Note: the PDK is modified. The flow below ran on IHP SG13G2 with a modified .lib file, in which the cells' delays, pin capacitances and power were randomly rescaled. The results are therefore not those of the original IHP SG13G2. The other PDK files (.lef, .gds, wire RC) are unchanged.

`config.mk`:
```
export PLATFORM = ihp-sg13g2
export DESIGN_NAME = id_ex_stage
export DESIGN_NICKNAME = d
export VERILOG_FILES = /design/src/rtl/mips_pkg.sv /design/src/rtl/hazard_unit.sv /design/src/rtl/id_ex_stage.sv
export SDC_FILE = /design/constraint.sdc
export NUM_CORES = 1
export LEC_CHECK = 0
export ABC_AREA = 1
export BUFFER_PORTS_ARGS = -buffer_cell sg13g2_buf_2
export CAP_MARGIN = 25
export CORE_MARGIN = 30
export CORE_UTILIZATION = 42
export DETAILED_ROUTE_END_ITERATION = 10
export GPL_ROUTABILITY_DRIVEN = 0
export LIB_FILES = /design/modified/sg13g2_stdcell_typ_1p20V_25C.lib
export PLACE_DENSITY = 0.78
export SLEW_MARGIN = 20
export SYNTH_ARGS = -nofsm -noshare
export SYNTH_HDL_FRONTEND = slang
export SYNTH_SLANG_ARGS = --single-unit
export TNS_END_PERCENT = 20
```
`constraint.sdc`:
```
create_clock -name clk -period 3.2 [get_ports clk]
set_input_delay 0.64 -clock clk [delete_from_list [all_inputs] [get_ports clk]]
set_output_delay 0.64 -clock clk [all_outputs]
set_load 0.05 [all_outputs]
```
`src/rtl/mips_pkg.sv`:
```
// Shared MIPS pipeline definitions: widths, control-bundle bit map, bubble value, opcodes.
// Latency: n/a (declarations only).
// Backpressure: n/a (declarations only).
package mips_pkg;

    // Datapath, register-specifier and control-bundle widths
    localparam int DW = 32;
    localparam int RW = 5;
    localparam int CW = 12;

    // Control bundle bit positions
    localparam int CTL_SIGN     = 0;
    localparam int CTL_JUMP_N   = 1;   // active-low jump
    localparam int CTL_ALUSRC   = 2;
    localparam int CTL_ALUOP_LO = 3;
    localparam int CTL_ALUOP_HI = 5;
    localparam int CTL_REGDST   = 6;
    localparam int CTL_MEMWRITE = 7;
    localparam int CTL_MEMREAD  = 8;
    localparam int CTL_BRANCH   = 9;
    localparam int CTL_REGWRITE = 10;
    localparam int CTL_MEMTOREG = 11;

    // Everything off; Jump_n held high so a bubble never looks like a jump
    localparam logic [CW-1:0] BUBBLE_CTRL = 12'b0000_0000_0010;

    // Primary opcodes shared with the control decoder
    typedef enum logic [5:0] {
        OP_RTYPE = 6'h00,
        OP_J     = 6'h02,
        OP_JAL   = 6'h03,
        OP_BEQ   = 6'h04,
        OP_BNE   = 6'h05,
        OP_ADDI  = 6'h08,
        OP_ADDIU = 6'h09,
        OP_SLTI  = 6'h0A,
        OP_ANDI  = 6'h0C,
        OP_ORI   = 6'h0D,
        OP_LUI   = 6'h0F,
        OP_LW    = 6'h23,
        OP_SW    = 6'h2B
    } opcode_e;

endpackage

```
`src/rtl/hazard_unit.sv`:
```
// Load-use hazard detector: a load in EX whose destination feeds a source of the ID instruction.
// Latency: purely combinational, 0 cycles.
// Backpressure: none itself; the caller turns hazard into a stall.
// Ports: ex_valid/ex_memread/ex_rt describe the EX instruction; id_valid/id_rs/id_rt the ID one;
//        hazard is high when ID must wait one cycle for the load result.
module hazard_unit
    import mips_pkg::*;
#(
    parameter int RW_P = RW
) (
    input  logic            ex_valid,
    input  logic            ex_memread,
    input  logic [RW_P-1:0] ex_rt,
    input  logic            id_valid,
    input  logic [RW_P-1:0] id_rs,
    input  logic [RW_P-1:0] id_rt,
    output logic            hazard
);

    // $zero is never a real dependency, so a load targeting r0 cannot cause a stall
    assign hazard = ex_valid & ex_memread & (ex_rt != '0) & id_valid
                  & ((ex_rt == id_rs) | (ex_rt == id_rt));

endmodule

```
`src/rtl/id_ex_stage.sv`:
```
// ID/EX pipeline register with load-use stall, bubble injection, flush and bubble counter.
// Latency: 1 cycle ID -> EX; stall is combinational from current EX state and ID inputs.
// Backpressure: stall holds PC and IF/ID for one cycle on a load-use hazard while a bubble enters EX.
// Ports: clk/rst (sync, active-high); id_* from decoder/register file; flush kills the ID
//        instruction; stall to upstream; ex_* registered EX-stage values; bubble_cnt saturating count.
module id_ex_stage
#(
    parameter int DW   = 32,
    parameter int RW   = 5,
    parameter int CW   = 12,
    parameter int CNTW = 16
) (
    input  logic            clk,
    input  logic            rst,
    input  logic            id_valid,
    input  logic [CW-1:0]   id_ctrl,
    input  logic [DW-1:0]   id_pc4,
    input  logic [DW-1:0]   id_rs_data,
    input  logic [DW-1:0]   id_rt_data,
    input  logic [15:0]     id_imm16,
    input  logic [RW-1:0]   id_rs,
    input  logic [RW-1:0]   id_rt,
    input  logic [RW-1:0]   id_rd,
    input  logic            flush,
    output logic            stall,
    output logic            ex_valid,
    output logic [CW-1:0]   ex_ctrl,
    output logic [DW-1:0]   ex_pc4,
    output logic [DW-1:0]   ex_rs_data,
    output logic [DW-1:0]   ex_rt_data,
    output logic [DW-1:0]   ex_imm,
    output logic [RW-1:0]   ex_rs,
    output logic [RW-1:0]   ex_rt,
    output logic [RW-1:0]   ex_rd,
    output logic [CNTW-1:0] bubble_cnt
);

    import mips_pkg::*;

    logic            ex_valid_q,   ex_valid_d;
    logic [CW-1:0]   ex_ctrl_q,    ex_ctrl_d;
    logic [DW-1:0]   ex_pc4_q,     ex_pc4_d;
    logic [DW-1:0]   ex_rs_data_q, ex_rs_data_d;
    logic [DW-1:0]   ex_rt_data_q, ex_rt_data_d;
    logic [DW-1:0]   ex_imm_q,     ex_imm_d;
    logic [RW-1:0]   ex_rs_q,      ex_rs_d;
    logic [RW-1:0]   ex_rt_q,      ex_rt_d;
    logic [RW-1:0]   ex_rd_q,      ex_rd_d;
    logic [CNTW-1:0] bubble_cnt_q, bubble_cnt_d;

    logic hazard;
    logic cnt_inc;
    logic [DW-1:0] imm_ext;

    hazard_unit #(
        .RW_P (RW)
    ) u_hazard (
        .ex_valid   (ex_valid_q),
        .ex_memread (ex_ctrl_q[CTL_MEMREAD]),
        .ex_rt      (ex_rt_q),
        .id_valid   (id_valid),
        .id_rs      (id_rs),
        .id_rt      (id_rt),
        .hazard     (hazard)
    );

    // A flush already discards the ID instruction, so holding upstream would be pointless
    assign stall = hazard & ~flush & ~rst;

    // Sign bit of the control bundle selects sign- vs zero-extension
    assign imm_ext = id_ctrl[CTL_SIGN] ? {{(DW-16){id_imm16[15]}}, id_imm16}
                                       : {{(DW-16){1'b0}}, id_imm16};

    always_comb begin
        // Default: load a bubble and keep the counter
        ex_valid_d   = 1'b0;
        ex_ctrl_d    = CW'(BUBBLE_CTRL);
        ex_pc4_d     = '0;
        ex_rs_data_d = '0;
        ex_rt_data_d = '0;
        ex_imm_d     = '0;
        ex_rs_d      = '0;
        ex_rt_d      = '0;
        ex_rd_d      = '0;
        bubble_cnt_d = bubble_cnt_q;
        cnt_inc      = 1'b0;

        if (rst) begin
            bubble_cnt_d = '0;
        end else if (flush) begin
            // Only a killed real instruction counts as a lost slot
            cnt_inc = id_valid;
        end else if (hazard) begin
            cnt_inc = 1'b1;
        end else if (id_valid) begin
            // Control passes through untouched, even for unsupported opcodes
            ex_valid_d   = 1'b1;
            ex_ctrl_d    = id_ctrl;
            ex_pc4_d     = id_pc4;
            ex_rs_data_d = id_rs_data;
            ex_rt_data_d = id_rt_data;
            ex_imm_d     = imm_ext;
            ex_rs_d      = id_rs;
            ex_rt_d      = id_rt;
            ex_rd_d      = id_rd;
        end

        // Saturate rather than wrap so a long run never reads as a small count
        if (cnt_inc && (bubble_cnt_q != {CNTW{1'b1}})) begin
            bubble_cnt_d = bubble_cnt_q + CNTW'(1);
        end
    end

    always_ff @(posedge clk) begin
        ex_valid_q   <= ex_valid_d;
        ex_ctrl_q    <= ex_ctrl_d;
        ex_pc4_q     <= ex_pc4_d;
        ex_rs_data_q <= ex_rs_data_d;
        ex_rt_data_q <= ex_rt_data_d;
        ex_imm_q     <= ex_imm_d;
        ex_rs_q      <= ex_rs_d;
        ex_rt_q      <= ex_rt_d;
        ex_rd_q      <= ex_rd_d;
        bubble_cnt_q <= bubble_cnt_d;
    end

    assign ex_valid   = ex_valid_q;
    assign ex_ctrl    = ex_ctrl_q;
    assign ex_pc4     = ex_pc4_q;
    assign ex_rs_data = ex_rs_data_q;
    assign ex_rt_data = ex_rt_data_q;
    assign ex_imm     = ex_imm_q;
    assign ex_rs      = ex_rs_q;
    assign ex_rt      = ex_rt_q;
    assign ex_rd      = ex_rd_q;
    assign bubble_cnt = bubble_cnt_q;

endmodule

```
`ihp-sg13g2_excerpts/config.mk`:
```
# From ihp-sg13g2/config.mk (excerpt)
# A value set with ?= is a default, which the design's own settings replace.
export DONT_USE_CELLS += \
sg13g2_lgcp_1 \
sg13g2_sighold \
sg13g2_slgcp_1 \
sg13g2_dfrbp_2
export MIN_ROUTING_LAYER    ?= Metal2
export MAX_ROUTING_LAYER    ?= Metal5
```
`ihp-sg13g2_excerpts/tech.lef`:
```
# From ihp-sg13g2/lef/sg13g2_tech.lef (excerpt)
LAYER Metal2
  TYPE ROUTING ;
  DIRECTION VERTICAL ;
  PITCH 0.48 ;
  WIDTH 0.20 ;
END Metal2
LAYER Metal3
  TYPE ROUTING ;
  DIRECTION HORIZONTAL ;
  PITCH 0.42 ;
  WIDTH 0.20 ;
END Metal3
LAYER Metal4
  TYPE ROUTING ;
  DIRECTION VERTICAL ;
  PITCH 0.48 ;
  WIDTH 0.20 ;
END Metal4
LAYER Metal5
  TYPE ROUTING ;
  DIRECTION HORIZONTAL ;
  PITCH 0.42 ;
  WIDTH 0.20 ;
END Metal5
# From ihp-sg13g2/lef/sg13g2_stdcell.lef (excerpt)
SITE CoreSite
  CLASS CORE ;
  SIZE 0.48 BY 3.78 ;
END CoreSite
```
`ihp-sg13g2_excerpts/setRC.tcl`:
```
# From ihp-sg13g2/setRC.tcl (excerpt)
# kohm/um and pF/um, for estimates until the routed wires are extracted.
set_layer_rc -layer Metal2 -resistance 2.53519E-03 -capacitance 1.69121E-04
set_layer_rc -layer Metal3 -resistance 1.54329E-03 -capacitance 1.82832E-04
set_layer_rc -layer Metal4 -resistance 6.31424E-04 -capacitance 1.66454E-04
set_layer_rc -layer Metal5 -resistance 6.84051E-04 -capacitance 8.57431E-05
set_wire_rc -signal -resistance 2.07259E-03 -capacitance 1.73072E-04
set_wire_rc -clock -resistance 2.48603E-03 -capacitance 1.44812E-04
```
`ihp-sg13g2_excerpts/modified/cells.lib`:
```
/* modified .lib: these are not the original PDK's values */
/* An excerpt, not the whole library; the values are the modified ones that the flow read. Cells:
   for some kinds of gate, the type with the most instances after synthesis (run 1). It also covers
   part of the worst setup path after layout (run 1). Delay tables are given for some arcs of that
   path, cut to the rows and columns near its slews and loads. The other tables are samples, cut to
   their first index points. Everything else is left out. */
/* /design/modified/sg13g2_stdcell_typ_1p20V_25C.lib (modified) */
library (sg13g2_stdcell_typ_1p20V_25C) {
  delay_model : table_lookup;
  capacitive_load_unit (1,pf);
  leakage_power_unit : "1pW";
  time_unit : "1ns";
  voltage_unit : "1V";
  nom_voltage : 1.2;
  power_lut_template (POWER_7x7ds1) {
    variable_1 : input_transition_time;
    variable_2 : total_output_net_capacitance;
  }
  lu_table_template (TIMING_DELAY_7x7ds1) {
    variable_1 : input_net_transition;
    variable_2 : total_output_net_capacitance;
  }
  power_lut_template (passive_POWER_7x1ds1) {
    variable_1 : input_transition_time;
  }
  cell (sg13g2_a21oi_1) {
    area : 9.072;
    cell_leakage_power : 50.3699;
    pin (Y) {
      direction : "output";
      function : "!((A1*A2)+B1)";
      max_capacitance : 0.3;
      timing () {
        related_pin : "A1";
        timing_sense : negative_unate;
        timing_type : combinational;
        cell_fall (TIMING_DELAY_7x7ds1) {
          index_1 ("0.0966, 0.174");
          index_2 ("0.001, 0.0234, 0.039");
          values ( \
            "0.0700053, 0.179813, 0.245709", \
            "0.0886036, 0.217501, 0.287063" \
          );
        }
      }
    }
    pin (A1) {
      direction : "input";
      capacitance : 0.00229058;
    }
    pin (A2) {
      direction : "input";
      capacitance : 0.00231761;
    }
    pin (B1) {
      direction : "input";
      capacitance : 0.0021875;
    }
  }
  cell (sg13g2_and3_1) {
    area : 12.7008;
    cell_leakage_power : 123.196;
    pin (X) {
      direction : "output";
      function : "(A*B*C)";
      max_capacitance : 0.3;
      timing () {
        related_pin : "A";
        timing_sense : positive_unate;
        timing_type : combinational;
        cell_rise (TIMING_DELAY_7x7ds1) {
          index_1 ("0.0186, 0.0966");
          index_2 ("0.001, 0.0234, 0.039");
          values ( \
            "0.165417, 0.304535, 0.385427", \
            "0.223928, 0.363985, 0.445407" \
          );
        }
      }
    }
    pin (A) {
      direction : "input";
      capacitance : 0.00187643;
    }
    pin (B) {
      direction : "input";
      capacitance : 0.00186066;
    }
    pin (C) {
      direction : "input";
      capacitance : 0.00186664;
    }
  }
  cell (sg13g2_buf_1) {
    area : 7.2576;
    cell_leakage_power : 79.4282;
    pin (X) {
      direction : "output";
      function : "A";
      max_capacitance : 0.3;
      timing () {
        related_pin : "A";
        timing_sense : positive_unate;
        timing_type : combinational;
        cell_rise (TIMING_DELAY_7x7ds1) {
          index_1 ("0.0966, 0.174, 0.3294");
          index_2 ("0.001, 0.0234");
          values ( \
            "0.103718, 0.186535", \
            "0.129735, 0.213474", \
            "0.166135, 0.25338" \
          );
        }
      }
      internal_power () {
        related_pin : "A";
        rise_power (POWER_7x7ds1) {
          index_1 ("0.0186, 0.0966, 0.174");
          index_2 ("0.001, 0.0234, 0.039");
          values ( \
            "0.00645729, 0.00692059, 0.0069087", \
            "0.00615065, 0.00653039, 0.00661718", \
            "0.00619358, 0.00647215, 0.00648189" \
          );
        }
      }
    }
    pin (A) {
      direction : "input";
      capacitance : 0.00221812;
    }
  }
  cell (sg13g2_dfrbpq_1) {
    area : 48.9888;
    cell_leakage_power : 219.522;
    pin (Q) {
      direction : "output";
      function : "IQ";
      max_capacitance : 0.3;
    }
    pin (CLK) {
      direction : "input";
      capacitance : 0.00210496;
      internal_power () {
        rise_power (passive_POWER_7x1ds1) {
          index_1 ("0.0186, 0.0966");
          values ( \
            "0.0194424, 0.0187625" \
          );
        }
      }
    }
    pin (D) {
      direction : "input";
      capacitance : 0.00107891;
    }
    pin (RESET_B) {
      direction : "input";
      capacitance : 0.00386586;
    }
    ff (IQ,IQN) {
      clear : "RESET_B'";
      clocked_on : "CLK";
      next_state : "D";
    }
  }
  cell (sg13g2_dfrbpq_2) {
    area : 50.8032;
    pin (Q) {
      direction : "output";
      function : "IQ";
      max_capacitance : 0.6;
      timing () {
        related_pin : "CLK";
        timing_sense : non_unate;
        timing_type : rising_edge;
        cell_rise (TIMING_DELAY_7x7ds1) {
          index_1 ("0.0186, 0.0966");
          index_2 ("0.001, 0.0468");
          values ( \
            "0.313186, 0.447388", \
            "0.383402, 0.517588" \
          );
        }
      }
    }
    pin (CLK) {
      direction : "input";
      capacitance : 0.00211209;
    }
    pin (D) {
      direction : "input";
      capacitance : 0.00108169;
    }
    pin (RESET_B) {
      direction : "input";
      capacitance : 0.00389935;
    }
    ff (IQ,IQN) {
      clear : "RESET_B'";
      clocked_on : "CLK";
      next_state : "D";
    }
  }
  cell (sg13g2_inv_1) {
    area : 5.4432;
    cell_leakage_power : 52.9227;
    pin (Y) {
      direction : "output";
      function : "!(A)";
      max_capacitance : 0.3;
    }
    pin (A) {
      direction : "input";
      capacitance : 0.00252336;
    }
  }
  cell (sg13g2_inv_2) {
    area : 7.2576;
    pin (Y) {
      direction : "output";
      function : "!(A)";
      max_capacitance : 0.6;
      timing () {
        related_pin : "A";
        timing_sense : negative_unate;
        timing_type : combinational;
        cell_fall (TIMING_DELAY_7x7ds1) {
          index_1 ("0.0186, 0.0966");
          index_2 ("0.001, 0.0468");
          values ( \
            "0.0325293, 0.134734", \
            "0.06433, 0.220428" \
          );
        }
      }
    }
    pin (A) {
      direction : "input";
      capacitance : 0.00499389;
    }
  }
  cell (sg13g2_nand2_1) {
    area : 7.2576;
    cell_leakage_power : 39.8103;
    pin (Y) {
      direction : "output";
      function : "!(A*B)";
      max_capacitance : 0.3;
    }
    pin (A) {
      direction : "input";
      capacitance : 0.00204901;
    }
    pin (B) {
      direction : "input";
      capacitance : 0.00211447;
    }
  }
  cell (sg13g2_nand3_1) {
    area : 9.072;
    pin (Y) {
      direction : "output";
      function : "!(A*B*C)";
      max_capacitance : 0.3;
      timing () {
        related_pin : "B";
        timing_sense : negative_unate;
        timing_type : combinational;
        cell_fall (TIMING_DELAY_7x7ds1) {
          index_1 ("0.0186, 0.0966");
          index_2 ("0.001, 0.0234");
          values ( \
            "0.100232, 0.354649", \
            "0.149086, 0.419362" \
          );
        }
      }
    }
    pin (A) {
      direction : "input";
      capacitance : 0.00204464;
    }
    pin (B) {
      direction : "input";
      capacitance : 0.00213674;
    }
    pin (C) {
      direction : "input";
      capacitance : 0.00211521;
    }
  }
  cell (sg13g2_nor2b_1) {
    area : 9.072;
    cell_leakage_power : 76.8522;
    pin (Y) {
      direction : "output";
      function : "!(A+!B_N)";
      max_capacitance : 0.3;
      internal_power () {
        related_pin : "B_N";
        rise_power (POWER_7x7ds1) {
          index_1 ("0.0186, 0.0966");
          index_2 ("0.001, 0.0234, 0.039");
          values ( \
            "0.00515169, 0.00534918, 0.00533507", \
            "0.00503406, 0.00528684, 0.00539745" \
          );
        }
      }
    }
    pin (A) {
      direction : "input";
      capacitance : 0.00298195;
    }
    pin (B_N) {
      direction : "input";
      capacitance : 0.00231125;
    }
  }
  cell (sg13g2_nor3_2) {
    area : 16.3296;
    pin (Y) {
      direction : "output";
      function : "!(A+B+C)";
      max_capacitance : 0.6;
      timing () {
        related_pin : "B";
        timing_sense : negative_unate;
        timing_type : combinational;
        cell_rise (TIMING_DELAY_7x7ds1) {
          index_1 ("0.0966, 0.174, 0.3294");
          index_2 ("0.001, 0.0468, 0.078");
          values ( \
            "0.173133, 0.579067, 0.846383", \
            "0.201382, 0.629869, 0.897696", \
            "0.236325, 0.726871, 1.00125" \
          );
        }
      }
    }
    pin (A) {
      direction : "input";
      capacitance : 0.00587488;
    }
    pin (B) {
      direction : "input";
      capacitance : 0.00586684;
    }
    pin (C) {
      direction : "input";
      capacitance : 0.00568329;
    }
  }
  cell (sg13g2_o21ai_1) {
    area : 9.072;
    cell_leakage_power : 53.1888;
    pin (Y) {
      direction : "output";
      function : "!((A1+A2)*B1)";
      max_capacitance : 0.3;
      timing () {
        related_pin : "A1";
        timing_sense : negative_unate;
        timing_type : combinational;
        cell_rise (TIMING_DELAY_7x7ds1) {
          index_1 ("0.0186, 0.0966, 0.174");
          index_2 ("0.001, 0.0234");
          values ( \
            "0.0782046, 0.261644", \
            "0.111558, 0.299557", \
            "0.133244, 0.332005" \
          );
        }
      }
    }
    pin (A1) {
      direction : "input";
      capacitance : 0.00337155;
    }
    pin (A2) {
      direction : "input";
      capacitance : 0.0033406;
    }
    pin (B1) {
      direction : "input";
      capacitance : 0.00320963;
    }
  }
  cell (sg13g2_tiehi) {
    area : 7.2576;
    cell_leakage_power : 37.743;
    pin (L_HI) {
      direction : "output";
      function : "1";
    }
  }
  cell (sg13g2_xnor2_1) {
    area : 14.5152;
    cell_leakage_power : 140.232;
    pin (Y) {
      direction : "output";
      function : "!(A^B)";
      max_capacitance : 0.3;
      timing () {
        related_pin : "A";
        timing_sense : non_unate;
        timing_type : combinational;
        cell_rise (TIMING_DELAY_7x7ds1) {
          index_1 ("0.0186, 0.0966");
          index_2 ("0.001, 0.0234");
          values ( \
            "0.0984569, 0.337411", \
            "0.148307, 0.395635" \
          );
        }
      }
    }
    pin (A) {
      direction : "input";
      capacitance : 0.00584666;
    }
    pin (B) {
      direction : "input";
      capacitance : 0.00529184;
    }
  }
}
```
# results with the modified .lib
# Use of the excerpt's cells after synthesis (run 1)
# synth_cell_usage
cell_type,n,total_area_um2
dfrbpq_1,157,7691.2
nor2b_1,132,1197.5
buf_1,31,225.0
inv_1,28,152.4
a21oi_1,24,217.7
nand2_1,10,72.6
inv_2,8,58.1
xnor2_1,6,87.1
nand3_1,5,45.4
o21ai_1,2,18.1
nor3_2,1,16.3
and3_1,1,12.7
tiehi,1,7.3
types not in the excerpt (12),51,556.9
total,457,10358.3

# Worst setup path after layout (run 1), arc by arc
# Loads are pin plus wire capacitance. Wire resistance can move a delay away from a plain table lookup.
# layout_launch
path_kind,register to register
launch_clock_arrival_ns,0.4692
# layout_arcs
cell_type,pins,edges,wire_delay_in_ns,input_slew_ns,fanout,load_cap_pF,arc_delay_ns,t_out_ns
dfrbpq_2,CLK -> Q,rise -> rise,0.0000,0.0292,5,0.0175,0.3710,0.8402
nand3_1,B -> Y,rise -> fall,0.0002,0.0900,2,0.0100,0.2533,1.0937
nor2b_2,A -> Y,fall -> rise,0.0001,0.2064,2,0.0072,0.1734,1.2673
nand4_1,A -> Y,rise -> fall,0.0001,0.1455,2,0.0099,0.3240,1.5914
nor3_2,B -> Y,fall -> rise,0.0001,0.2965,2,0.0068,0.2890,1.8805
nand4_1,A -> Y,rise -> fall,0.0000,0.2151,1,0.0034,0.2467,2.1272
buf_2,A -> X,fall -> fall,0.0000,0.1988,2,0.0085,0.1716,2.2988
nor2b_2,A -> Y,fall -> rise,0.0000,0.0411,4,0.0126,0.1399,2.4388
nand3_1,A -> Y,rise -> fall,0.0001,0.1360,2,0.0077,0.2348,2.6738
nand2_2,A -> Y,fall -> rise,0.0001,0.1980,2,0.0114,0.1452,2.8191
buf_1,A -> X,rise -> rise,0.0002,0.1279,4,0.0169,0.1729,2.9922
a21oi_1,A1 -> Y,rise -> fall,0.0005,0.0975,1,0.0065,0.0974,3.0901
a21oi_2,B1 -> Y,fall -> rise,0.0000,0.0880,1,0.0078,0.0866,3.1767
inv_2,A -> Y,rise -> fall,0.0001,0.0687,1,0.0016,0.0549,3.2317
# layout_path_end
t_arrival_ns,3.2317
t_required_ns,3.4539
slack_ns,0.2222

# results with the modified .lib
==> results of run 1 <==
==> area by class of cell <==
type / instances / area, um2 / area share (%)
multi-input cells: 231 / 2220 / 13.8
repair buffers: 364 / 3260 / 20.3
flip-flops and latches: 157 / 7700 / 47.9
clock buffers: 53 / 1530 / 9.54
inverters: 36 / 212 / 1.32
tie cells: 157 / 1140 / 7.09
==> cell families after synthesis <==
logic type / Yosys count / synth area share [%]
AOI/OAI and AO/OA: 41 / 4.31
xor gates and xnor gates: 11 / 1.54
buffers and inverters: 68 / 4.29
DFF: 157 / 74.3
other: 1 / 0.0701
and+or+nand+nor: 179 / 15.5
==> metrics by stage <==
step           setup WS (ns)  hold WS [ns]  power [W]  cells  TNS, ns
6_report               0.222         0.421    0.00743    998        0
5_1_grt              -0.0785         0.356    0.00757    998   -0.503
4_1_cts                0.130         0.401    0.00745    984        0
3_5_place_dp           0.129         0.541    0.00519    931        0
3_3_place_gp           0.251         0.537    0.00518    931        0
2_1_floorplan         -0.308         0.659    0.00505    613    -4.27
==> what timing repair did <==
action / in CTS / in global routing
setup buffers: 0 / 14
endpoints found under the setup margin: 0 / 16
resized for setup: 0 / 5
==> power groups by stage <==
stage / Clock (W) / Combinational (W) / Sequential, W
after floorplan: 0 / 0.000103 / 0.00495
after global placement: 0 / 0.000329 / 0.00485
after detailed placement: 0 / 0.000332 / 0.00485
after CTS: 0.00230 / 0.000333 / 0.00481
after global routing: 0.00239 / 0.000371 / 0.00481
final: 0.00227 / 0.000349 / 0.00481
==> worst max-delay path, stage by stage (launching register included) <==
cell and delay [ns]:
sg13g2_dfrbpq_2 0.37, sg13g2_nand3_1 0.25, sg13g2_nor2b_2 0.17, sg13g2_nand4_1 0.32, sg13g2_nor3_2 0.29, sg13g2_nand4_1 0.25, sg13g2_buf_2 0.17, sg13g2_nor2b_2 0.14
sg13g2_nand3_1 0.23, sg13g2_nand2_2 0.15, sg13g2_buf_1 0.17, sg13g2_a21oi_1 0.10, sg13g2_a21oi_2 0.09, sg13g2_inv_2 0.05
==> sequential cells by signal, indices dropped and copies added (netlist names) <==
register	flops
ex_rt_data	32
ex_rs_data	32
ex_pc4	32
ex_rd	5
ex_imm	17
ex_ctrl	12
bubble_cnt	16
ex_rs	5
ex_valid	1
ex_rt	5
==> layer usage <==
layer	GRT usage, %	vias to the layer above	share of wire (%)
Metal4	0	0	0.21
Metal1	-	2469	-
Metal2	18.8	1864	53
Metal5	0	-	0
Metal3	13.5	21	47
==> cells in the mapped netlist, drive strengths merged, types with 5 or more instances <==
cell,n
nand4,5
xor2,5
xnor2,6
nor2b,134
nand3,5
dfrbpq,157
inv,36
nor2,14
buf,32
nand2b,5
a21oi,34
nand2,11
==> worst max path at each step <==
stage	from	endpoint	slack (ns)	cells past startpoint
final	bubble_cnt[0]	bubble_cnt[2]	0.22	13
after detailed placement	bubble_cnt[1]	bubble_cnt[9]	0.13	13
after floorplan	bubble_cnt[1]	bubble_cnt[9]	-0.31	11
after global routing	bubble_cnt[0]	bubble_cnt[2]	-0.08	13
after CTS	bubble_cnt[1]	bubble_cnt[9]	0.13	13
after global placement	id_rs[2]	bubble_cnt[9]	0.25	14
==> impl_summary.txt, run 1 <==
----------------------------------------------------
[Drt]
  # DRC ... 0
  Count of TritonRoute iterations in the first routing pass ... 4
  Metal3 WL ... approximately 14000 um
  Wire length on Metal4 ... around 60 um
  Aggregate routed wire length ... between 20000 and 30000 um
  Routed Antenna Nets ... 0
  1st-iter DRT viols ... approximately 140
  Number of vias in the routed layout ... roughly 4400
  Vias per cell ... 4.36
  Post-detailed-route wirelength per cell ... around 29 um
  Total routed wire length on the Metal2 layer ... 15400 um

[Clock tree]
  CTS Hold Bufs ... 0
  Clk pin slew, worst setup/hold paths ... roughly 0.03 ns
  Clk sinks ... about 160
  Clock root buffer master ... sg13g2_buf_8
  TritonCTS clock tree ... done
  Clock Tree Buf Depth ... 3
  Latest clock arrival within the worst-skew pair ... approximately 0.47 ns
  Clock buffers created by TritonCTS ... 49
  Depth of the CTS H-tree ... 5

[Floorplanning]
  Die width ... about 220 um
  Well-tap cell count ... 0
  Initial cell density of the core ... ~43%
  Die outline area ... roughly 0.047 mm2
  Row cnt ... between 40 and 50
  Die Span Y ... around 220 um
  Core area ... approximately 0.024 mm2
  Total I/O pin count ... roughly 320

[Synthesis]
  Area fraction of the dominant cell type after synthesis ... between 70 and 80%
  Synthesis-stage register bit count ... 157
  Distinct cell type count of the synthesized netlist ... 25
  Main flop type after synthesis ... sg13g2_dfrbpq_1
  Seq/Total Area, Yosys ... between 70% and 80%
  Netlist area before placement ... a little over 0.01 mm2
  Syn. warnings ... 1
  Cell types occupying the most area after synthesis ... sg13g2_dfrbpq_1 74%, sg13g2_nor2b_1 12%, sg13g2_buf_1 2.2%
  Area leader, netlist ... sg13g2_dfrbpq_1
  Post-Synthesis Cells ... roughly 460
  Post-synthesis average cell area ... between 20 and 25 um2

[Finish]
  Net count of the finished layout ... between 1000 and 1500
  Final core area utilization ... between 60% and 70%
  Final instance area ... approximately 0.016 mm2
  Count of inserted antenna diode cells ... 0
  Most frequent cells in the layout ... 321 x sg13g2_buf_2, 157 x sg13g2_tiehi, 153 x sg13g2_dfrbpq_1, 132 x sg13g2_nor2b_1, 44 x sg13g2_buf_1
  Fraction of final layout cells sized beyond drive strength 1 ... 40.2%
  Area delta synth->final ... 55.1%
  Total of fill cells in the finished design ... between 1000 and 1500
  Most common library cell in the layout ignoring fill and taps ... sg13g2_buf_2

[Timing]
  Maximum frequency from static timing analysis ... 0.336 GHz
  Slew headroom ... 88.2%
  Least-Margin Pin Slew ... 0.297 ns
  Finish-stage setup viols ... 0
  Ratio of final minimum period to clock period ... between 90 and 100%
  Final Hold Fails ... 0
  Max Clock Skew ... about 0.017 ns
  Final-report max-slew violation count ... 0
  Shortest clock period the worst path allows after layout ... around 3 ns
  Max-fanout violation count ... 1

[Pwr]
  Relative contribution of the clock network to total power ... 30.6%
  Combinational fraction of design power ... ~4.7%
  Sw frac ... roughly a tenth
  Relative contribution of sequential cells to total power ... 64.7%
  Switching power total ... slightly below 0.0008 W
  Leakage power total ... 404 nW
  Power density over the cells ... roughly 460 mW/mm2
  Power Internal ... ~0.0066 W
  Max IR drop VDD ... between 0.007 and 0.008 V

[Run status]
  Run status ... finished, violations left
  Failing checks ... max-fanout violations

[Hold path]
  Launch instance of the worst min-delay path ... id_pc4[25]
  Sink of the worst hold path ... ex_pc4[25]
  Type of the most critical hold path ... in2reg
  Hold path depth ... 2

[Setup path]
  Endpoint of the lowest-slack register-to-register path ... bubble_cnt[2]
  Required time of the critical path ... ~3.5 ns
  Worst flop-to-flop path startpoint ... bubble_cnt[0]
  Endpoint type of the worst setup path ... register
  Type of element launching the critical path ... register
  Worst Reg2Reg Path Length in Cells ... 13
  Critical Setup Path Class ... reg2reg
  R2R setup slack ... between 0.2 and 0.25 ns
  Critical path peak fanout ... 5
  Critical path data arrival time ... 3.23 ns

[Global route]
  Via count of the first global-routing pass ... approximately 4500
  First-pass GRT wire length ... slightly below 40000 um
  Global route total overflow ... 0
  Number of antenna violations at the first check in global routing ... 0
  GRT Util Overall ... roughly 8%
  Maximum number of pins on one net before global-route repair ... 17

[Run]
  Count of maximum capacitance violations ... 0

[Placement]
  Half-perimeter wire length after detailed placement ... ~25000 um
  Number of input and output port buffers inserted ... between 300 and 400
  Post-detailed-placement cell area ... ~0.014 mm2

----------------------------------------------------
Note: power is estimated with default switching activity, not from simulation.
==> run 2: changes to the inputs <==
Settings changed: CORE_UTILIZATION 42 to 46, HOLD_SLACK_MARGIN from default to 0.08, PLACE_DENSITY 0.78 to 0.81.
Clock period 3.2 ns to 3.1 ns, I/O delays scaled along.
# results with the modified .lib
==> run 2 against run 1 <==
The flow still finishes with violations (max-fanout violations). Utilization grew 6.9 points. Critical path depth grew 2. Combinational power grew 3%. Critical endpoint unchanged.
==> impl_summary.txt, run 2 (synthesis gave the netlist of run 1 again) <==
----------------------------------------------------
[Setup path]
  Critical Path Slowest Stage Cell ... sg13g2_dfrbpq_2
  Delay-heaviest family, CP ... simple AND/OR/NAND/NOR gates
  Critical path data arrival time ... 3.33 ns (+0.10 ns)
  Required time of the critical path ... 3.35 ns (-0.10 ns)
  Peak per-stage delay on the critical path ... 0.37 ns (about the same)
  Endpoint type of the worst setup path ... register
  Endpoint of the lowest-slack register-to-register path ... bubble_cnt[2]
  Critical path peak fanout ... 5 (unchanged)
  Worst path buffer plus inverter count ... 5 (+2)
  R2R setup slack ... 0.02 ns (-0.21 ns)
  Type of element launching the critical path ... register
  Cells along the critical path ... nand3_1 > nor2b_2 > nand4_1 > buf_1 > nor3_2 > nand4_1 > buf_2 > nor2b_2 > nand3_1 > buf_1 > nand2_2 > buf_2 > a21oi_2 > a21oi_2 > inv_2
  Critical Setup Path Class ... reg2reg
  Worst flop-to-flop path startpoint ... bubble_cnt[1]
  Worst Reg2Reg Path Length in Cells ... 15 (+2)

[Pwr]
  Relative contribution of the clock network to total power ... 30.6% (about the same)
  Combinational fraction of design power ... 4.7% (about the same)
  Leakage power total ... 313 nW (-22%)
  Relative contribution of sequential cells to total power ... 64.7% (about the same)
  Sw frac ... 10.6% (-0.032 points)
  Power Internal ... 0.00686 W (+3.2%)
  Power density over the cells ... 475 mW/mm2 (+2.6%)
  Switching power total ... 0.000809 W (+2.9%)
  Max IR drop VDD ... 0.00385 V (-45%)

[Drt]
  Routed Antenna Nets ... 0 (unchanged)
  Metal3 WL ... 12600 um (-7.3%)
  Vias per cell ... 4.43 (+1.6%)
  Wire length on Metal4 ... 497 um (+730%)
  Count of TritonRoute iterations in the first routing pass ... 4 (unchanged)
  Number of vias in the routed layout ... 4428 (+1.7%)
  Aggregate routed wire length ... 29100 um (+0.50%)
  Total routed wire length on the Metal2 layer ... 16100 um (+4.5%)
  1st-iter DRT viols ... 198 (+38%)
  # DRC ... 0 (unchanged)
  Post-detailed-route wirelength per cell ... 29.2 um (+0.40%)

[Global route]
  Maximum number of pins on one net before global-route repair ... 17 (unchanged)
  Number of antenna violations at the first check in global routing ... 0 (unchanged)
  Global route total overflow ... 0 (unchanged)
  First-pass GRT wire length ... 39400 um (-0.29%)
  Via count of the first global-routing pass ... 4487 (-0.27%)
  GRT Util Overall ... 8.54% (+0.59 points)

[Hold path]
  Hold path depth ... 2 (unchanged)
  Launch instance of the worst min-delay path ... id_pc4[25]
  Sink of the worst hold path ... ex_pc4[25]
  Type of the most critical hold path ... in2reg

[Timing]
  Final Hold Fails ... 0 (unchanged)
  Setup repair after global routing missed its margin ... true
  Slew headroom ... 89.6% (+1.4 points)
  Max Clock Skew ... 0.00486 ns (-0.0116 ns)
  Ratio of final minimum period to clock period ... 99.5% (+6.4 points)
  Shortest clock period the worst path allows after layout ... 3.08 ns (+0.105 ns)
  Least-Margin Pin Slew ... 0.261 ns (-0.0360 ns)
  Finish-stage setup viols ... 0 (unchanged)
  Maximum frequency from static timing analysis ... 0.324 GHz (-3.4%)
  Final worst hold slack ... 0.405 ns (-0.0159 ns)
  Max-fanout violation count ... 1 (unchanged)
  Final-report max-slew violation count ... 0 (unchanged)

[Floorplanning]
  Initial cell density of the core ... 46.9% (+4.2 points)
  Die outline area ... 0.0441 mm2 (-6.3%)
  Row cnt ... 39 (-4.9%)
  Die Span Y ... 210 um (-3.2%)
  Total I/O pin count ... 316 (unchanged)
  Die width ... 210 um (-3.2%)
  Core area ... 0.0221 mm2 (-9.0%)
  Well-tap cell count ... 0 (unchanged)

[Placement]
  Cells after DPL ... 934 (+0.32%)
  Number of input and output port buffers inserted ... 315 (unchanged)
  Half-perimeter wire length after detailed placement ... 24100 um (-1.6%)

[Run]
  Count of maximum capacitance violations ... 0 (unchanged)

[Run status]
  Run status ... finished, violations left
  Failing checks ... max-fanout violations

[Finish]
  Final instance count without filler cells ... 999 (+0.10%)
  Fraction of final layout cells sized beyond drive strength 1 ... 41.5% (+1.4 points)
  Total of fill cells in the finished design ... 974 (-16%)
  Most common library cell in the layout ignoring fill and taps ... sg13g2_buf_2
  Most frequent cells in the layout ... 322 x sg13g2_buf_2, 157 x sg13g2_tiehi, 151 x sg13g2_dfrbpq_1, 132 x sg13g2_nor2b_1, 42 x sg13g2_buf_1
  Count of inserted antenna diode cells ... 0 (unchanged)
  Area delta synth->final ... 56.0%
  Net count of the finished layout ... 1140 (+0.088%)

[Clock tree]
  Latest clock arrival within the worst-skew pair ... 0.47 ns (about the same)
  CTS Hold Bufs ... 0 (unchanged)
  Clock root buffer master ... sg13g2_buf_8
  Depth of the CTS H-tree ... 5 (unchanged)
  Clk pin slew, worst setup/hold paths ... 0.03 ns (about the same)
  Clock buffers created by TritonCTS ... 49 (unchanged)
  Clock Tree Buf Depth ... 3 (unchanged)
  Clk sinks ... 157 (unchanged)
  TritonCTS clock tree ... done

----------------------------------------------------
-- run 2: changes by cell type in the layout (fill, tap and decap cells not counted), sizes merged --
cell | previous run | this run
buf | 417 | 418
-- run 2: timing repair --
action | 4_1_cts | 5_1_grt
gates resized for setup | 0 | 19
pin swaps | 1 | 5
setup buffers | 4 | 10
gates cloned | 0 | 0
setup endpoints to repair | 13 | 19
-- run 2: worst max path at each step --
stage / startpoint / cells after the start / end / slack [ns]
6_report: bubble_cnt[1] / 15 / bubble_cnt[2] / 0.02
5_1_grt: bubble_cnt[1] / 15 / bubble_cnt[2] / -0.21
4_1_cts: bubble_cnt[2] / 15 / bubble_cnt[7] / -0.02
3_3_place_gp: id_rt[4] / 11 / ex_rt_data[24] / 0.13
3_5_place_dp: bubble_cnt[1] / 13 / bubble_cnt[10] / 0.06
2_1_floorplan: bubble_cnt[1] / 11 / bubble_cnt[9] / -0.41
-- run 2: area by class of cell --
class	count	area (um2)	share of cell area, %
Inverter	36	216	1.34
Tie cell	157	1140	7.05
Sequential cell	157	7700	47.7
Timing Repair Buffer	365	3310	20.5
Multi-Input combinational cell	231	2260	14.0
Clock buffer	53	1530	9.49
-- run 2: per-stage QoR --
stage	total power (W)	instance area (um2)	TNS (ns)	util, %	worst slack, ns
finish	0.00767	16200	0	73.2	0.0169
global route	0.00781	16200	-2.39	73.2	-0.207
CTS	0.00769	16000	-0.0590	72.5	-0.0229
detailed placement	0.00536	14500	0	65.5	0.0568
global placement	0.00535	14500	0	65.5	0.130
floorplan	0.00521	11500	-5.87	-	-0.408
-- run 2: worst register-to-register path, stage by stage, from the launching register on --
cell and delay (ns):
sg13g2_dfrbpq_2 0.37, sg13g2_nand3_1 0.25, sg13g2_nor2b_2 0.16, sg13g2_nand4_1 0.20
sg13g2_buf_1 0.16, sg13g2_nor3_2 0.23, sg13g2_nand4_1 0.29, sg13g2_buf_2 0.20
sg13g2_nor2b_2 0.13, sg13g2_nand3_1 0.24, sg13g2_buf_1 0.16, sg13g2_nand2_2 0.09
sg13g2_buf_2 0.17, sg13g2_a21oi_2 0.06, sg13g2_a21oi_2 0.08, sg13g2_inv_2 0.06
-- run 2: routing by layer --
metal / part of all wire [%] / track usage [%]
Metal2: 55 / 21.6
Metal3: 43 / 13.3
Metal5: 0 / 0
Metal4: 1.7 / 0.157
-- run 2: power by group through the flow --
stage | clock network (W) | logic [W] | registers (W)
after global routing | 0.00247 | 0.000381 | 0.00497
after floorplan | 0 | 0.000106 | 0.00511
after CTS | 0.00238 | 0.000345 | 0.00497
after global placement | 0 | 0.000339 | 0.00501
after detailed placement | 0 | 0.000343 | 0.00501
final | 0.00234 | 0.000359 | 0.00497
==> run 3: changes to the inputs <==
Settings changed: REMOVE_ABC_BUFFERS from default to 1.
# results with the modified .lib
==> run 3 against run 2 <==
The run still ends with max-fanout violations unresolved. Hold slack gained 0.0057 ns. Count of clock-buffer cells in the layout shrank 1. Final area shrank 0.75%. Clock power is essentially flat. Global-route usage grew 0.11 points. Critical path depth shrank 2. Worst setup slack gained 0.090 ns. Largest cell class unchanged.
==> impl_summary.txt, run 3 (synthesis gave the netlist of run 1 again) <==
----------------------------------------------------
[Setup path]
  Type of element launching the critical path ... register
  Required time of the critical path ... 3.35 ns (about the same)
  Critical path peak fanout ... 7 (+2)
  Endpoint type of the worst setup path ... register
  Critical path data arrival time ... 3.24 ns (-0.09 ns)
  Critical Setup Path Class ... reg2reg

[Timing]
  Max-fanout violation count ... 1 (unchanged)
  Finish-stage setup viols ... 0 (unchanged)
  Max Clock Skew ... 0.00510 ns (+0.000241 ns)
  Final-report max-slew violation count ... 0 (unchanged)
  Maximum frequency from static timing analysis ... 0.334 GHz (+3.0%)
  Ratio of final minimum period to clock period ... 96.6% (-2.9 points)
  Slew headroom ... 87.1% (-2.5 points)
  Shortest clock period the worst path allows after layout ... 2.99 ns (-0.0896 ns)
  Setup repair after global routing missed its margin ... true
  Least-Margin Pin Slew ... 0.323 ns (+0.0626 ns)
  Worst setup slack after layout ... 0.107 ns (+0.0896 ns)
  Final Hold Fails ... 0 (unchanged)

[Floorplanning]
  Initial cell density of the core ... 46.9% (unchanged)
  Core area ... 0.0221 mm2 (unchanged)
  Die outline area ... 0.0441 mm2 (unchanged)
  Row cnt ... 39 (unchanged)
  Die width ... 210 um (unchanged)
  Total I/O pin count ... 316 (unchanged)
  Die Span Y ... 210 um (unchanged)
  Well-tap cell count ... 0 (unchanged)

[Finish]
  Net count of the finished layout ... 1135 (-0.44%)
  Most frequent cells in the layout ... 323 x sg13g2_buf_2, 157 x sg13g2_dfrbpq_1, 157 x sg13g2_tiehi, 132 x sg13g2_nor2b_1, 39 x sg13g2_buf_1
  Final instance count without filler cells ... 993 (-0.60%)
  Area delta synth->final ... 54.8%
  Fraction of final layout cells sized beyond drive strength 1 ... 40.6% (-0.96 points)
  Count of inserted antenna diode cells ... 0 (unchanged)
  Final instance area ... 0.0160 mm2 (-0.75%)
  Most common library cell in the layout ignoring fill and taps ... sg13g2_buf_2
  Total of fill cells in the finished design ... 961 (-1.3%)

[Global route]
  Via count of the first global-routing pass ... 4599 (+2.5%)
  Number of antenna violations at the first check in global routing ... 0 (unchanged)
  First-pass GRT wire length ... 40400 um (+2.6%)
  GRT Util Overall ... 8.65% (+0.11 points)
  Maximum number of pins on one net before global-route repair ... 17 (unchanged)
  Global route total overflow ... 0 (unchanged)

[Hold path]
  Type of the most critical hold path ... in2reg

[Clock tree]
  CTS Hold Bufs ... 0 (unchanged)
  TritonCTS clock tree ... done
  Depth of the CTS H-tree ... 5 (unchanged)
  Clock root buffer master ... sg13g2_buf_8
  Clock Tree Buf Depth ... 3 (unchanged)
  Latest clock arrival within the worst-skew pair ... 0.47 ns (about the same)
  Clk pin slew, worst setup/hold paths ... 0.03 ns (about the same)
  Clock buffers created by TritonCTS ... 49 (unchanged)
  Clk sinks ... 157 (unchanged)

[Drt]
  Aggregate routed wire length ... 29500 um (+1.3%)
  Count of TritonRoute iterations in the first routing pass ... 4 (unchanged)
  Metal3 WL ... 12800 um (+2.0%)
  Vias per cell ... 4.46 (+0.70%)
  Post-detailed-route wirelength per cell ... 29.7 um (+1.9%)
  # DRC ... 0 (unchanged)
  1st-iter DRT viols ... 252 (+27%)
  Number of vias in the routed layout ... 4432 (+0.090%)
  Routed Antenna Nets ... 0 (unchanged)
  Total routed wire length on the Metal2 layer ... 15900 um (-1.2%)
  Wire length on Metal4 ... 811 um (+63%)

[Run status]
  Run status ... finished, violations left
  Failing checks ... max-fanout violations

[Placement]
  Setup slack after placement ... 0.125 ns (+0.0680 ns)
  Post-detailed-placement cell area ... 0.0144 mm2 (-0.13%)
  Number of input and output port buffers inserted ... 315 (unchanged)
  Half-perimeter wire length after detailed placement ... 24500 um (+1.5%)
  Cells after DPL ... 937 (+0.32%)

[Run]
  Count of maximum capacitance violations ... 0 (unchanged)

[Pwr]
  Power density over the cells ... 478 mW/mm2 (+0.64%)
  Max IR drop VDD ... 0.00596 V (+55%)
  Leakage power total ... 320 nW (+2.2%)

----------------------------------------------------
[run 3: cell types whose count changed in the layout (fill, tap and decap cells not counted), sizes merged]
cell	delta
buf	-6
[run 3: layer usage]
| layer | share of wire [%] | track usage [%] |
|---|---|---|
| Metal5 | 0 | 0 |
| Metal4 | 2.7 | 0.304 |
| Metal3 | 44 | 13.4 |
| Metal2 | 54 | 21.8 |
[run 3: report_power, final]
group	switching, W	total, W	internal [W]
Sequential	0.0000111	0.00496	0.00495
Clock	0.000598	0.00234	0.00174
Combinational	0.000203	0.000362	0.000159
Total	0.000811	0.00766	0.00685
[run 3: layout make-up]
class | instances | area (um2) | share of cell area [%]
inverter | 36 | 214 | 1.34
sequential | 157 | 7690 | 48.0
multi-input combinational | 231 | 2250 | 14.0
clock buffer | 52 | 1530 | 9.52
timing repair buffer | 360 | 3220 | 20.1
tie | 157 | 1140 | 7.11
[run 3: critical path, cell delays in order, from the launching register on]
cell	delay, ns
sg13g2_dfrbpq_1	0.34
sg13g2_nand3_1	0.24
sg13g2_nor2b_2	0.18
sg13g2_nand4_1	0.32
sg13g2_nor3_2	0.30
sg13g2_nand4_1	0.25
sg13g2_buf_2	0.18
sg13g2_nor2b_2	0.16
sg13g2_nand3_1	0.26
sg13g2_buf_1	0.17
sg13g2_a21oi_2	0.15
sg13g2_a21oi_1	0.07
sg13g2_a21oi_1	0.08
sg13g2_inv_1	0.06
[run 3: what timing repair did]
action | 4_1_cts | 5_1_grt
endpoints found under the setup margin | 0 | 17
setup buffers | 0 | 4
endpoints found under the hold margin | 0 | 0
gates resized for setup | 0 | 12
[run 3: per-stage QoR]
step / hold WS (ns) / power, W / util (%) / TNS [ns]
floorplan: 0.766 / 0.00522 / - / -262.36
global placement: 0.556 / 0.00535 / 65.4 / 0
detailed placement: 0.578 / 0.00536 / 65.4 / 0
CTS: 0.386 / 0.00768 / 72.3 / 0
global route: 0.370 / 0.00781 / 72.6 / -1.97
finish: 0.411 / 0.00766 / 72.6 / 0
[run 3: path summary, 6_finish.rpt]
check | from | to | slack, ns | depth (start not counted)
max | bubble_cnt[1] | bubble_cnt[4] | 0.11 | 13
max reg2reg | bubble_cnt[1] | bubble_cnt[4] | 0.11 | 13
min | id_pc4[11] | ex_pc4[11] | 0.41 | 2
min reg2reg | bubble_cnt[8] | bubble_cnt[8] | 0.58 | 2
